### src/rtl/vga_timing_pkg.sv
// Shared VGA timing defaults and the receiver lock-state encoding, used by
// both the sync capture block and the timing generator.
package vga_timing_pkg;

    localparam int H_TOTAL_DEF  = 800;
    localparam int V_TOTAL_DEF  = 525;
    localparam int H_ACTIVE_DEF = 640;
    localparam int V_ACTIVE_DEF = 480;
    localparam int HS_START_DEF = 656;
    localparam int VS_START_DEF = 490;
    localparam int HS_WIDTH_DEF = 96;
    localparam int VS_WIDTH_DEF = 2;

    typedef enum logic [1:0] {
        SEARCH = 2'd0,
        VERIFY = 2'd1,
        LOCKED = 2'd2
    } lock_state_e;

    // Next counter value with wrap at the last position.
    function automatic logic [9:0] wrap_inc(input logic [9:0] value, input logic [9:0] last);
        if (value == last) begin
            wrap_inc = 10'd0;
        end else begin
            wrap_inc = value + 10'd1;
        end
    endfunction

endpackage

### src/rtl/vga_rx_lock_fsm.sv
// Lock tracker: compares predicted counter positions against the sync edges
// and decides whether the reconstructed timing can be trusted.
module vga_rx_lock_fsm
    import vga_timing_pkg::*;
#(
    parameter logic [9:0] HS_START = 10'd656,
    parameter logic [9:0] VS_START = 10'd490
) (
    input  logic       clock,
    input  logic       reset,
    input  logic       hs_fall,
    input  logic       vs_fall,
    input  logic [9:0] h_pred,
    input  logic [9:0] v_pred,
    output logic       locked,
    output logic       lock_next
);

    lock_state_e state_r;
    lock_state_e state_next_s;
    logic        locked_r;
    logic        bad_edge_s;
    logic        good_vs_s;

    // Next-state decision; a misplaced edge always wins over a good one.
    always_comb begin
        state_next_s = state_r;
        bad_edge_s   = (hs_fall && (h_pred != HS_START)) || (vs_fall && (v_pred != VS_START));
        good_vs_s    = vs_fall && (v_pred == VS_START);
        case (state_r)
            SEARCH: begin
                if (vs_fall) begin
                    state_next_s = VERIFY;
                end else begin
                    state_next_s = SEARCH;
                end
            end
            VERIFY: begin
                if (bad_edge_s) begin
                    state_next_s = SEARCH;
                end else if (good_vs_s) begin
                    state_next_s = LOCKED;
                end else begin
                    state_next_s = VERIFY;
                end
            end
            LOCKED: begin
                if (bad_edge_s) begin
                    state_next_s = SEARCH;
                end else begin
                    state_next_s = LOCKED;
                end
            end
            default: state_next_s = SEARCH;
        endcase
    end

    // State register and registered lock flag.
    always_ff @(posedge clock) begin
        if (reset) begin
            state_r  <= SEARCH;
            locked_r <= 1'b0;
        end else begin
            state_r  <= state_next_s;
            locked_r <= (state_next_s == LOCKED);
        end
    end

    assign locked    = locked_r;
    assign lock_next = (state_next_s == LOCKED);

endmodule

### src/rtl/vga_sync_capture.sv
// VGA receiver: rebuilds pixel position from hsync/vsync, tracks lock and
// captures the visible pixels. Define CAPTURE_CHECKSUM_EN for a per-frame sum.
module vga_sync_capture
    import vga_timing_pkg::*;
#(
    parameter int H_TOTAL  = H_TOTAL_DEF,
    parameter int V_TOTAL  = V_TOTAL_DEF,
    parameter int HS_START = HS_START_DEF,
    parameter int VS_START = VS_START_DEF,
    parameter int H_ACTIVE = H_ACTIVE_DEF,
    parameter int V_ACTIVE = V_ACTIVE_DEF
) (
    input  logic        clock,
    input  logic        reset,
    input  logic        hsync,
    input  logic        vsync,
    input  logic [2:0]  red_in,
    input  logic [2:0]  green_in,
    input  logic [1:0]  blue_in,
    output logic [2:0]  red,
    output logic [2:0]  green,
    output logic [1:0]  blue,
    output logic [9:0]  hcount,
    output logic [9:0]  vcount,
    output logic        pix_valid,
    output logic        locked,
    output logic        frame_start
`ifdef CAPTURE_CHECKSUM_EN
    ,
    output logic [15:0] frame_sum
`endif
);

    localparam logic [9:0] H_LAST_C   = 10'(H_TOTAL - 1);
    localparam logic [9:0] V_LAST_C   = 10'(V_TOTAL - 1);
    localparam logic [9:0] HS_START_C = 10'(HS_START);
    localparam logic [9:0] VS_START_C = 10'(VS_START);
    localparam logic [9:0] H_ACTIVE_C = 10'(H_ACTIVE);
    localparam logic [9:0] V_ACTIVE_C = 10'(V_ACTIVE);

    logic [1:0] div_r;
    logic       hs_prev_r;
    logic       vs_prev_r;
    logic [9:0] hcount_r;
    logic [9:0] vcount_r;
    logic [2:0] red_r;
    logic [2:0] green_r;
    logic [1:0] blue_r;
    logic       pix_valid_r;
    logic       frame_start_r;

    logic       hs_fall_s;
    logic       vs_fall_s;
    logic       pen_s;
    logic [9:0] h_pred_s;
    logic [9:0] v_pred_s;
    logic [9:0] h_next_s;
    logic [9:0] v_next_s;
    logic       lock_next_s;
    logic       valid_next_s;
    logic       start_next_s;

    // Edge detect, pixel enable and counter prediction. vsync is only
    // compared between pens so a fall is always seen on a pixel boundary.
    always_comb begin
        hs_fall_s = hs_prev_r & ~hsync;
        pen_s     = (div_r == 2'd0) | hs_fall_s;
        vs_fall_s = pen_s & vs_prev_r & ~vsync;
        h_pred_s  = wrap_inc(hcount_r, H_LAST_C);
        if (hcount_r == H_LAST_C) begin
            v_pred_s = wrap_inc(vcount_r, V_LAST_C);
        end else begin
            v_pred_s = vcount_r;
        end
        if (hs_fall_s) begin
            h_next_s = HS_START_C;
        end else begin
            h_next_s = h_pred_s;
        end
        if (vs_fall_s) begin
            v_next_s = VS_START_C;
        end else begin
            v_next_s = v_pred_s;
        end
        valid_next_s = lock_next_s && (h_next_s < H_ACTIVE_C) && (v_next_s < V_ACTIVE_C);
        start_next_s = lock_next_s && (h_next_s == 10'd0) && (v_next_s == 10'd0);
    end

    vga_rx_lock_fsm #(
        .HS_START (HS_START_C),
        .VS_START (VS_START_C)
    ) u_lock (
        .clock     (clock),
        .reset     (reset),
        .hs_fall   (hs_fall_s),
        .vs_fall   (vs_fall_s),
        .h_pred    (h_pred_s),
        .v_pred    (v_pred_s),
        .locked    (locked),
        .lock_next (lock_next_s)
    );

    // Divider, position counters and pixel capture.
    always_ff @(posedge clock) begin
        if (reset) begin
            div_r         <= 2'd0;
            hs_prev_r     <= 1'b1;
            vs_prev_r     <= 1'b1;
            hcount_r      <= 10'd0;
            vcount_r      <= 10'd0;
            red_r         <= 3'd0;
            green_r       <= 3'd0;
            blue_r        <= 2'd0;
            pix_valid_r   <= 1'b0;
            frame_start_r <= 1'b0;
        end else begin
            hs_prev_r     <= hsync;
            frame_start_r <= pen_s & start_next_s;
            if (hs_fall_s) begin
                div_r <= 2'd1;
            end else begin
                div_r <= div_r + 2'd1;
            end
            if (pen_s) begin
                vs_prev_r   <= vsync;
                hcount_r    <= h_next_s;
                vcount_r    <= v_next_s;
                pix_valid_r <= valid_next_s;
                if (valid_next_s) begin
                    red_r   <= red_in;
                    green_r <= green_in;
                    blue_r  <= blue_in;
                end else begin
                    red_r   <= 3'd0;
                    green_r <= 3'd0;
                    blue_r  <= 2'd0;
                end
            end
        end
    end

`ifdef CAPTURE_CHECKSUM_EN
    logic [15:0] acc_r;
    logic [15:0] frame_sum_r;
    logic [15:0] pix_word_s;

    assign pix_word_s = {8'd0, red_in, green_in, blue_in};

    // Frame checksum: pixel (0,0) already belongs to the new frame.
    always_ff @(posedge clock) begin
        if (reset) begin
            acc_r       <= 16'd0;
            frame_sum_r <= 16'd0;
        end else if (pen_s && start_next_s) begin
            frame_sum_r <= acc_r;
            if (valid_next_s) begin
                acc_r <= pix_word_s;
            end else begin
                acc_r <= 16'd0;
            end
        end else if (pen_s && valid_next_s) begin
            acc_r <= acc_r + pix_word_s;
        end else begin
            acc_r <= acc_r;
        end
    end

    assign frame_sum = frame_sum_r;
`endif

    assign hcount      = hcount_r;
    assign vcount      = vcount_r;
    assign red         = red_r;
    assign green       = green_r;
    assign blue        = blue_r;
    assign pix_valid   = pix_valid_r;
    assign frame_start = frame_start_r;

endmodule
### config.mk
export PLATFORM = ihp-sg13g2
export DESIGN_NAME = vga_sync_capture
export DESIGN_NICKNAME = d
export VERILOG_FILES = /design/src/rtl/vga_timing_pkg.sv /design/src/rtl/vga_rx_lock_fsm.sv /design/src/rtl/vga_sync_capture.sv
export SDC_FILE = /design/constraint.sdc
export NUM_CORES = 1
export LEC_CHECK = 0
export ABC_AREA = 1
export BUFFER_PORTS_ARGS = -buffer_cell sg13g2_buf_4
export CAP_MARGIN = 10
export CORE_ASPECT_RATIO = 0.9
export CORE_MARGIN = 20
export CORE_UTILIZATION = 35
export CTS_CLUSTER_SIZE = 4
export DETAILED_ROUTE_END_ITERATION = 12
export GPL_TIMING_DRIVEN = 0
export PLACE_DENSITY_LB_ADDON = 0.12
export SLEW_MARGIN = 10
export SYNTH_ARGS = -nofsm -noshare
export SYNTH_HDL_FRONTEND = slang
export SYNTH_HIERARCHICAL = 1
export SYNTH_SLANG_ARGS = --single-unit
### constraint.sdc
create_clock -name clock -period 7.1 [get_ports clock]
set_input_delay 1.775 -clock clock [delete_from_list [all_inputs] [get_ports clock]]
set_output_delay 1.775 -clock clock [all_outputs]
set_load 0.01 [all_outputs]
==> flow_summary.toml, run 1 <==
[outcome]
status = "complete, no violations"

[timing]
period_share_pct = 51.5
skew_ps = 4.54
max_slew_margin_pct = 88.9
setup_violations = 0
clock.fmax_mhz = 273
drv_fanout = 0
rsz0062_at_grt = "false"
period_needed_ps = 3660
finalWorstSetupSlack_ps = 3440
tns_ps = 0
worstMarginPinSlew_ps = 277
finalHoldViolations = 0
slew_viol_final = 0

[detailed_routing]
postRouteAntennaNets = 0
drtPass1Iterations = 4
routedWlPerCell_um = 21.3
postRouteWirelength_um = 8130
vias = 2004
avgViaCountPerCell = 5.25
drt_iter0_drc = 76
drc = 0

[clock_tree]
cts_buffer_depth = 2
hold_buffers = 0
cts_inserted_buffers = 9
cts_tree = "built"
cts_setup_buffers = 0
cts_max_level = 3
cts_num_sinks = 36
clkSlewWorstSetupHoldPaths_ps = 40
clk_latency_ps = 230
cts_root_buf = "buf_4"
cts_resized = 0

[die]
die_h_um = 140
die_x_um = 151
die_area_sq_um = 21100
fp-row-count = 25
ios = 43
floorplan.initialDensity_pct = 37.2
core_area_sq_um = 10400
nWellTaps = 0

[logic_synthesis]
synthXorXnorAreaFrac_pct = 2.24
syn_area_sq_um = 3880
synth_top_cell_area_share_pct = 45.4
synth-seq-cells = 36
yosysTopAreaCell = "dfrbpq_1"
synth.area.top_cells = "dfrbpq_1 (45%), nand2_1 (11%), inv_1 (6.5%)"
synthFlopType = "dfrbpq_1"
ys_seq_area_share_pct = 45.4
synth.avg_cell_area_sq_um = 13.6
synth-simple-area-share_pct = 34.3
yosys_warnings = 4
syn_inst = 285
synth_comb_area_leader = "simple AND/OR/NAND/NOR gates"
synth_compound_area_share_pct = 10.0
yosysUniqueCellTypes = 27
synth.area.mux_share_pct = 0

[pwr]
powerDensity_nw_per_um2 = 89.0
totalPowerFinal_w = 0.000441
power.leakage_nw = 359
peakVddDrop_v = 0.00179

[global_route]
grt_first_pass_wirelength_um = 12900
first_global_vias = 2131
grt_util_metal3_pct = 9.38
metal2_usage_pct = 13.0
grt.busiest_layer = "Metal2"
antenna_found_initial = 0
gr-total-overflow = 0
grt_usage_pct = 5.52
grt_util_metal4_pct = 0
grt_start_max_net_pins = 9

[finish]
drive_above_1_share_pct = 19.6
fin_util_pct = 47.4
stdcell_count = 382
area_growth_pct = 27.5
layout.nets = 392
diodes = 0

[placed_design]
gp_congestion = 0.504
hpwl_um = 6730
dp_cells = 369
port_buffers = 42
pre_cts_slack_ps = 3180

[critical_path]
worstPathRequired_ps = 7190
critical-path-max-stage-delay_ps = 160
cpMostUsedCell = "nor2_1"
end_kind = "register"
startpoint_type = "primary input"
worstPathArrival_ps = 3740
crit_slowest_cell = "nor4_1"
worstPathCellList = "buf_4 > inv_1 > nand2_2 > buf_1 > inv_1 > nor2_1 > nor2_1 > nand2_1 > inv_1 > a21oi_1 > a21oi_1 > nand2_2 > nor2_1 > nand4_1 > nor4_1 > nand2b_1 > nor3_1 > nand3b_1 > nor2_1 > nand2_1 > nor3_1"
criticalPathCategory = "in2reg"
crit_fanout = 8

[worst_hold_path]
worstHoldPathType = "reg2reg"

[run]
max_cap_violations = 0
[worst paths after layout]
path	startpoint	end	slack, ps	cells after the start
setup reg to reg	hcount[0]	frame_start	4260	23
hold / removal	div_r[1]	div_r[1]	280	1
setup / recovery	hsync	frame_start	3440	21
hold reg to reg	div_r[1]	div_r[1]	280	1
[flip-flops by register name, indices dropped and copies added (netlist names)]
| register | cells |
|---|---|
| hcount | 10 |
| blue | 2 |
| u_lock/state_r | 1 |
| u_lock/locked | 1 |
| hs_prev_r | 1 |
| red | 3 |
| vs_prev_r | 1 |
| div_r | 2 |
| vcount | 10 |
| green | 3 |
| pix_valid | 1 |
| frame_start | 1 |
[critical path: cells and delay by family]
family / cells / cell delay, ps
AND/OR/NAND/NOR: 14 / 1340
AO/OA/AOI/OAI: 2 / 210
buffers and inverters: 5 / 450
[cells in the final DEF (no fill, tap or decap)]
| cell | n |
|---|---|
| nor2_1 | 20 |
| xnor2_1 | 5 |
| xor2_1 | 1 |
| inv_2 | 1 |
| nand3b_1 | 1 |
| a21oi_2 | 1 |
| nor3_2 | 6 |
| and2_1 | 2 |
| nor4_1 | 4 |
| a22oi_1 | 3 |
| inv_1 | 50 |
| buf_4 | 51 |
| nor2b_1 | 11 |
| nor3_1 | 2 |
| nand4_1 | 6 |
| tiehi | 36 |
| o21ai_1 | 15 |
| and3_1 | 1 |
| nor2_2 | 6 |
| nand2_1 | 61 |
| nand2_2 | 9 |
| nand2b_1 | 3 |
| a21oi_1 | 10 |
| buf_1 | 13 |
| nor2b_2 | 1 |
| a221oi_1 | 8 |
| nand3_1 | 19 |
| dfrbpq_1 | 36 |
[logic make-up (layout without fill, tap and decap cells)]
logic type                Yosys count  count (layout)
and+or+nand+nor                   152             152
buffers and inverters              52             115
AOI/OAI and AO/OA                  37              37
DFF                                36              36
xor gates and xnor gates            6               6
other                               2              36
[through the flow]
step	hold WS [ps]	cell area (sq um)
2_1_floorplan	255	4130
3_3_place_gp	271	4740
3_5_place_dp	274	4800
4_1_cts	286	4950
5_1_grt	316	4950
6_report	283	4950
[per-layer routing]
metal | up-vias | wire, um
Metal5 | - | 0
Metal4 | 0 | 160
Metal3 | 35 | 3740
Metal2 | 862 | 4240
Metal1 | 1107 | -
[area by class of cell]
cell class / instances / area (sq um)
sequential: 36 / 1760
multi-input combinational: 195 / 1810
clock inverter: 4 / 21.8
clock buffer: 9 / 131
timing repair buffer: 50 / 668
tie: 36 / 261
buffer: 5 / 36.3
fill: 666 / 5480
inverter: 47 / 258
[power by group]
group          total (W)  switching (W)  internal (W)
sequential      0.000291     0.00000675      0.000284
combinational  0.0000523      0.0000305     0.0000218
clock          0.0000970      0.0000486     0.0000481
total           0.000441      0.0000858      0.000354
[Yosys cell counts (2+ instances only)]
master	count
nand2_2	9
a21oi_1	10
nor3_2	6
nor2b_1	11
a221oi_1	8
nor4_1	4
nor3_1	2
dfrbpq_1	36
nand3_1	19
o21ai_1	15
inv_1	46
tiehi	2
nand2b_1	3
buf_1	5
nor2_1	20
nand4_1	6
and2_1	2
nor2_2	6
a22oi_1	3
xnor2_1	5
nand2_1	61
Note: power is estimated with default switching activity, not from simulation.
==> run 2: changes to the inputs <==
==> constraint.sdc (replaced) <==
create_clock -name clock -period 3.1 [get_ports clock]
set_input_delay 0.775 -clock clock [delete_from_list [all_inputs] [get_ports clock]]
set_output_delay 0.775 -clock clock [all_outputs]
set_load 0.01 [all_outputs]
==> flow_summary.toml, run 2 (same netlist as run 1, synthesis figures left out) <==
[detailed_routing]
wl_metal3_um = 3750
wl_metal2_um = 4250
avgViaCountPerCell = 5.22
postRouteWirelength_um = 8170
vias = 2015
wl_metal4_um = 168
drc = 0
postRouteAntennaNets = 0
routedWlPerCell_um = 21.2
drt_iter0_drc = 92
drtPass1Iterations = 4

[finish]
mostFrequentLayoutCell = "nand2_1"
area_growth_pct = 28.3
diodes = 0
finalInstanceArea_sq_um = 4980
final_cell_mix = "nand2_1 (61), buf_4 (51), inv_1 (50)"
layout.nets = 396
drive_above_1_share_pct = 19.7

[timing]
tns_ps = 0
setup_violations = 0
period_share_pct = 89.6
slew_viol_final = 0
period_needed_ps = 2780
max_slew_margin_pct = 89.3
drv_fanout = 0
clock.fmax_mhz = 360
finalHoldViolations = 0
skew_ps = 5.55
worstMarginPinSlew_ps = 269

[die]
fp-row-count = 25
core_area_sq_um = 10400
die_x_um = 151
ios = 43
die_area_sq_um = 21100
die_h_um = 140
nWellTaps = 0
floorplan.initialDensity_pct = 37.2

[clock_tree]
cts_tree = "built"
cts_num_sinks = 36
cts_root_buf = "buf_4"
clkSlewWorstSetupHoldPaths_ps = 40
clk_latency_ps = 230
cts_buffer_depth = 2
hold_buffers = 0
cts_max_level = 3
cts_resized = 0
cts_inserted_buffers = 9

[global_route]
gr-total-overflow = 0
grt_usage_pct = 5.52
grt_first_pass_wirelength_um = 12900
antenna_found_initial = 0
grt_start_max_net_pins = 9
first_global_vias = 2131

[pwr]
p_int_w = 0.000811
sequentialPowerShare_pct = 66.1
peakVddDrop_v = 0.00411
power_frac_clock_pct = 22.0
powerDensity_nw_per_um2 = 203
p_sw_share_pct = 19.6
switchingPower_w = 0.000197
pwr-share-comb_pct = 11.9
power.leakage_nw = 357

[placed_design]
gp_congestion = 0.504
port_buffers = 42
placed_area_sq_um = 4800
hpwl_um = 6730

[critical_path]
worstPathRequired_ps = 3190
startpoint_type = "register"
worstPathCellList = "nand2_2 > nor3_2 > nand4_1 > buf_2 > nor3_2 > nand4_1 > nor2_1 > nor2b_1 > and2_1 > nor2_2 > nand2_2 > nor2_2 > nand2_1 > nand2_1 > nand2_2 > nor2_1 > nand4_1 > nor4_1 > nand2b_1 > nor3_1 > nand3b_1 > nor2_1 > nand2_1 > nor3_1"
r2r_start = "hcount[0]"
critical-path-max-stage-delay_ps = 260
end_kind = "register"
criticalPathCategory = "reg2reg"
startpoint = "hcount[0]"
crit_slowest_cell = "dfrbpq_1"
worstPathArrival_ps = 2860
crit_fanout = 6

[worst_hold_path]
worstHoldPathType = "reg2reg"
min-delay-start = "div_r[1]"

[outcome]
status = "complete, no violations"

[run]
max_cap_violations = 0
[run 2: cell count changes in the layout (fill, tap and decap cells not counted), sizes merged]
cell  before  now
buf       64   68
[run 2: layout make-up]
type / instances / area, sq um
Buffer: 5 / 36.3
Tie cell: 36 / 261
Clock inverter: 4 / 21.8
Inverter: 47 / 258
Clock buffer: 9 / 131
Timing Repair Buffer: 54 / 699
Sequential cell: 36 / 1760
Multi-Input combinational cell: 195 / 1810
Fill cell: 664 / 5450
[run 2: repair_timing]
item / CTS / global route
setup buffers: 0 / 4
hold endpoints to repair: 0 / 0
endpoints found under the setup margin: 0 / 1
[run 2: power groups by stage]
| stage | Combinational, W | Clock (W) | Sequential (W) |
|---|---|---|---|
| 2_1_floorplan | 0.0000667 | 0 | 0.000673 |
| 5_1_grt | 0.000136 | 0.000250 | 0.000668 |
| 3_3_place_gp | 0.000116 | 0 | 0.000674 |
| 6_report | 0.000120 | 0.000222 | 0.000667 |
| 4_1_cts | 0.000121 | 0.000231 | 0.000667 |
| 3_5_place_dp | 0.000121 | 0 | 0.000674 |
[run 2: worst max-delay path, delay by kind of cell (launching register included)]
family / cells / cell delay [ps]
flip-flops: 1 / 260
AND/OR/NAND/NOR: 23 / 2280
buffers and inverters: 1 / 120
[run 2: worst paths after layout]
check / endpoint / slack [ps] / depth (start not counted)
setup / recovery: frame_start / 320 / 24
hold / removal: div_r[1] / 280 / 1
setup reg to reg: frame_start / 320 / 24
hold reg to reg: div_r[1] / 280 / 1
[run 2: through the flow]
stage                     util [%]  worst slack (ps)  cells  total power, W  hold WS [ps]
final                         47.7               321    386         0.00101           283
after global routing          47.7             -11.6    386         0.00105           316
after CTS                     47.4               250    382         0.00102           286
after detailed placement      46.0               177    369        0.000795           274
after global placement        45.4               281    361        0.000790           271
after floorplan                  -               709    319        0.000740           255
[run 2: layer usage]
layer	global-route usage, %	share of wire (%)
Metal3	9.38	46
Metal5	0	0
Metal4	0	2.1
Metal2	13.0	52
==> run 3: changes to the inputs <==
--- a/config.mk
+++ b/config.mk
@@ -14,6 +14,7 @@
 export CTS_CLUSTER_SIZE = 4
 export DETAILED_ROUTE_END_ITERATION = 12
 export GPL_TIMING_DRIVEN = 0
+export MAX_ROUTING_LAYER = Metal4
 export PLACE_DENSITY_LB_ADDON = 0.12
 export SLEW_MARGIN = 10
 export SYNTH_ARGS = -nofsm -noshare
==> flow_summary.toml, run 3 (same netlist as run 1, synthesis figures left out) <==
[worst_hold_path]
min-delay-start = "div_r[1]"
worstHoldPathType = "reg2reg"

[clock_tree]
cts_resized = 0
hold_buffers = 0
cts_max_level = 3
cts_root_buf = "buf_4"
cts_inserted_buffers = 9
clkSlewWorstSetupHoldPaths_ps = 40
cts_buffer_depth = 2
clk_latency_ps = 230
cts_tree = "built"
cts_num_sinks = 36
cts_setup_buffers = 0

[timing]
finalHoldViolations = 0
max_slew_margin_pct = 89.2
whs_ps = 283
slew_viol_final = 0
setup_violations = 0
period_share_pct = 89.0
tns_ps = 0
skew_ps = 5.16
drv_fanout = 0
worstMarginPinSlew_ps = 271
clock.fmax_mhz = 363
period_needed_ps = 2760

[die]
die_area_sq_um = 21100
ios = 43
die_x_um = 151
nWellTaps = 0
core_area_sq_um = 10400
fp-row-count = 25
floorplan.initialDensity_pct = 37.2
die_h_um = 140

[pwr]
powerDensity_nw_per_um2 = 203
peakVddDrop_v = 0.00411
power.leakage_nw = 357

[critical_path]
startpoint_type = "register"
r2r_slack_ps = 340
critPathBufInv = 1
worstPathRequired_ps = 3190
crit_fanout = 6
end_kind = "register"
criticalPathCategory = "reg2reg"
critical-path-top-delay-family = "simple AND/OR/NAND/NOR gates"
critical-path-max-stage-delay_ps = 250
worstPathArrival_ps = 2850
worstPathCellList = "nand2_2 > nor3_2 > nand4_1 > buf_2 > nor3_2 > nand4_1 > nor2_1 > nor2b_1 > and2_1 > nor2_2 > nand2_2 > nor2_2 > nand2_1 > nand2_1 > nand2_2 > nor2_1 > nand4_1 > nor4_1 > nand2b_1 > nor3_1 > nand3b_1 > nor2_1 > nand2_1 > nor3_1"
crit_slowest_cell = "dfrbpq_1"
startpoint = "hcount[0]"
r2r_start = "hcount[0]"

[detailed_routing]
drc = 0
postRouteAntennaNets = 0
avgViaCountPerCell = 5.27
drt_iter0_drc = 79
postRouteWirelength_um = 8190
drtPass1Iterations = 4
vias = 2034
routedWlPerCell_um = 21.2

[global_route]
grt_usage_pct = 7.61
gr-total-overflow = 0
grt_start_max_net_pins = 9
antenna_found_initial = 0
first_global_vias = 2150
grt_first_pass_wirelength_um = 12900

[finish]
layout.nets = 396
drive_above_1_share_pct = 19.7
seq_area_sq_um = 1760
multiInputGateArea_sq_um = 1810
fillers = 664
area_growth_pct = 28.3
mostFrequentLayoutCell = "nand2_1"
diodes = 0
fin_util_pct = 47.7
final_cell_mix = "nand2_1 (61), buf_4 (51), inv_1 (50)"

[outcome]
status = "complete, no violations"

[placed_design]
port_buffers = 42
gp_congestion = 0.623
hpwl_um = 6730

[run]
max_cap_violations = 0
[run 3: cell counts in the layout (fill, tap and decap cells not counted)]
Identical to the previous run, type by type.
[run 3: layer usage]
layer / vias to the layer above / global-route usage (%) / routed length, um
Metal4: 0 / 0 / 198
Metal5: - / - / 0
Metal1: 1115 / - / -
Metal2: 890 / 12.9 / 4170
Metal3: 29 / 9.47 / 3820
[run 3: area by class of cell]
class                           instances  share of cell area [%]
Multi-Input combinational cell        195                    36.3
Clock inverter                          4                   0.437
Timing Repair Buffer                   54                    14.0
Buffer                                  5                   0.729
Clock buffer                            9                    2.62
Sequential cell                        36                    35.4
Inverter                               47                    5.17
Tie cell                               36                    5.25
[run 3: worst paths after layout]
kind	cells past startpoint	to
setup / recovery	24	frame_start
setup reg to reg	24	frame_start
hold / removal	1	div_r[1]
hold reg to reg	1	div_r[1]
[run 3: per-stage QoR]
stage | power [W] | setup slack, ps | cells | cell area [sq um]
final | 0.00101 | 342 | 386 | 4980
after global routing | 0.00105 | -16.5 | 386 | 4980
after CTS | 0.00102 | 250 | 382 | 4950
after detailed placement | 0.000795 | 177 | 369 | 4800
after global placement | 0.000790 | 281 | 361 | 4740
after floorplan | 0.000740 | 709 | 319 | 4130
[run 3: power breakdown]
| part | total, W | internal (W) | switching (W) |
|---|---|---|---|
| sequential | 0.000667 | 0.000651 | 0.0000156 |
| clock | 0.000222 | 0.000110 | 0.000111 |
| combinational | 0.000120 | 0.0000500 | 0.0000701 |
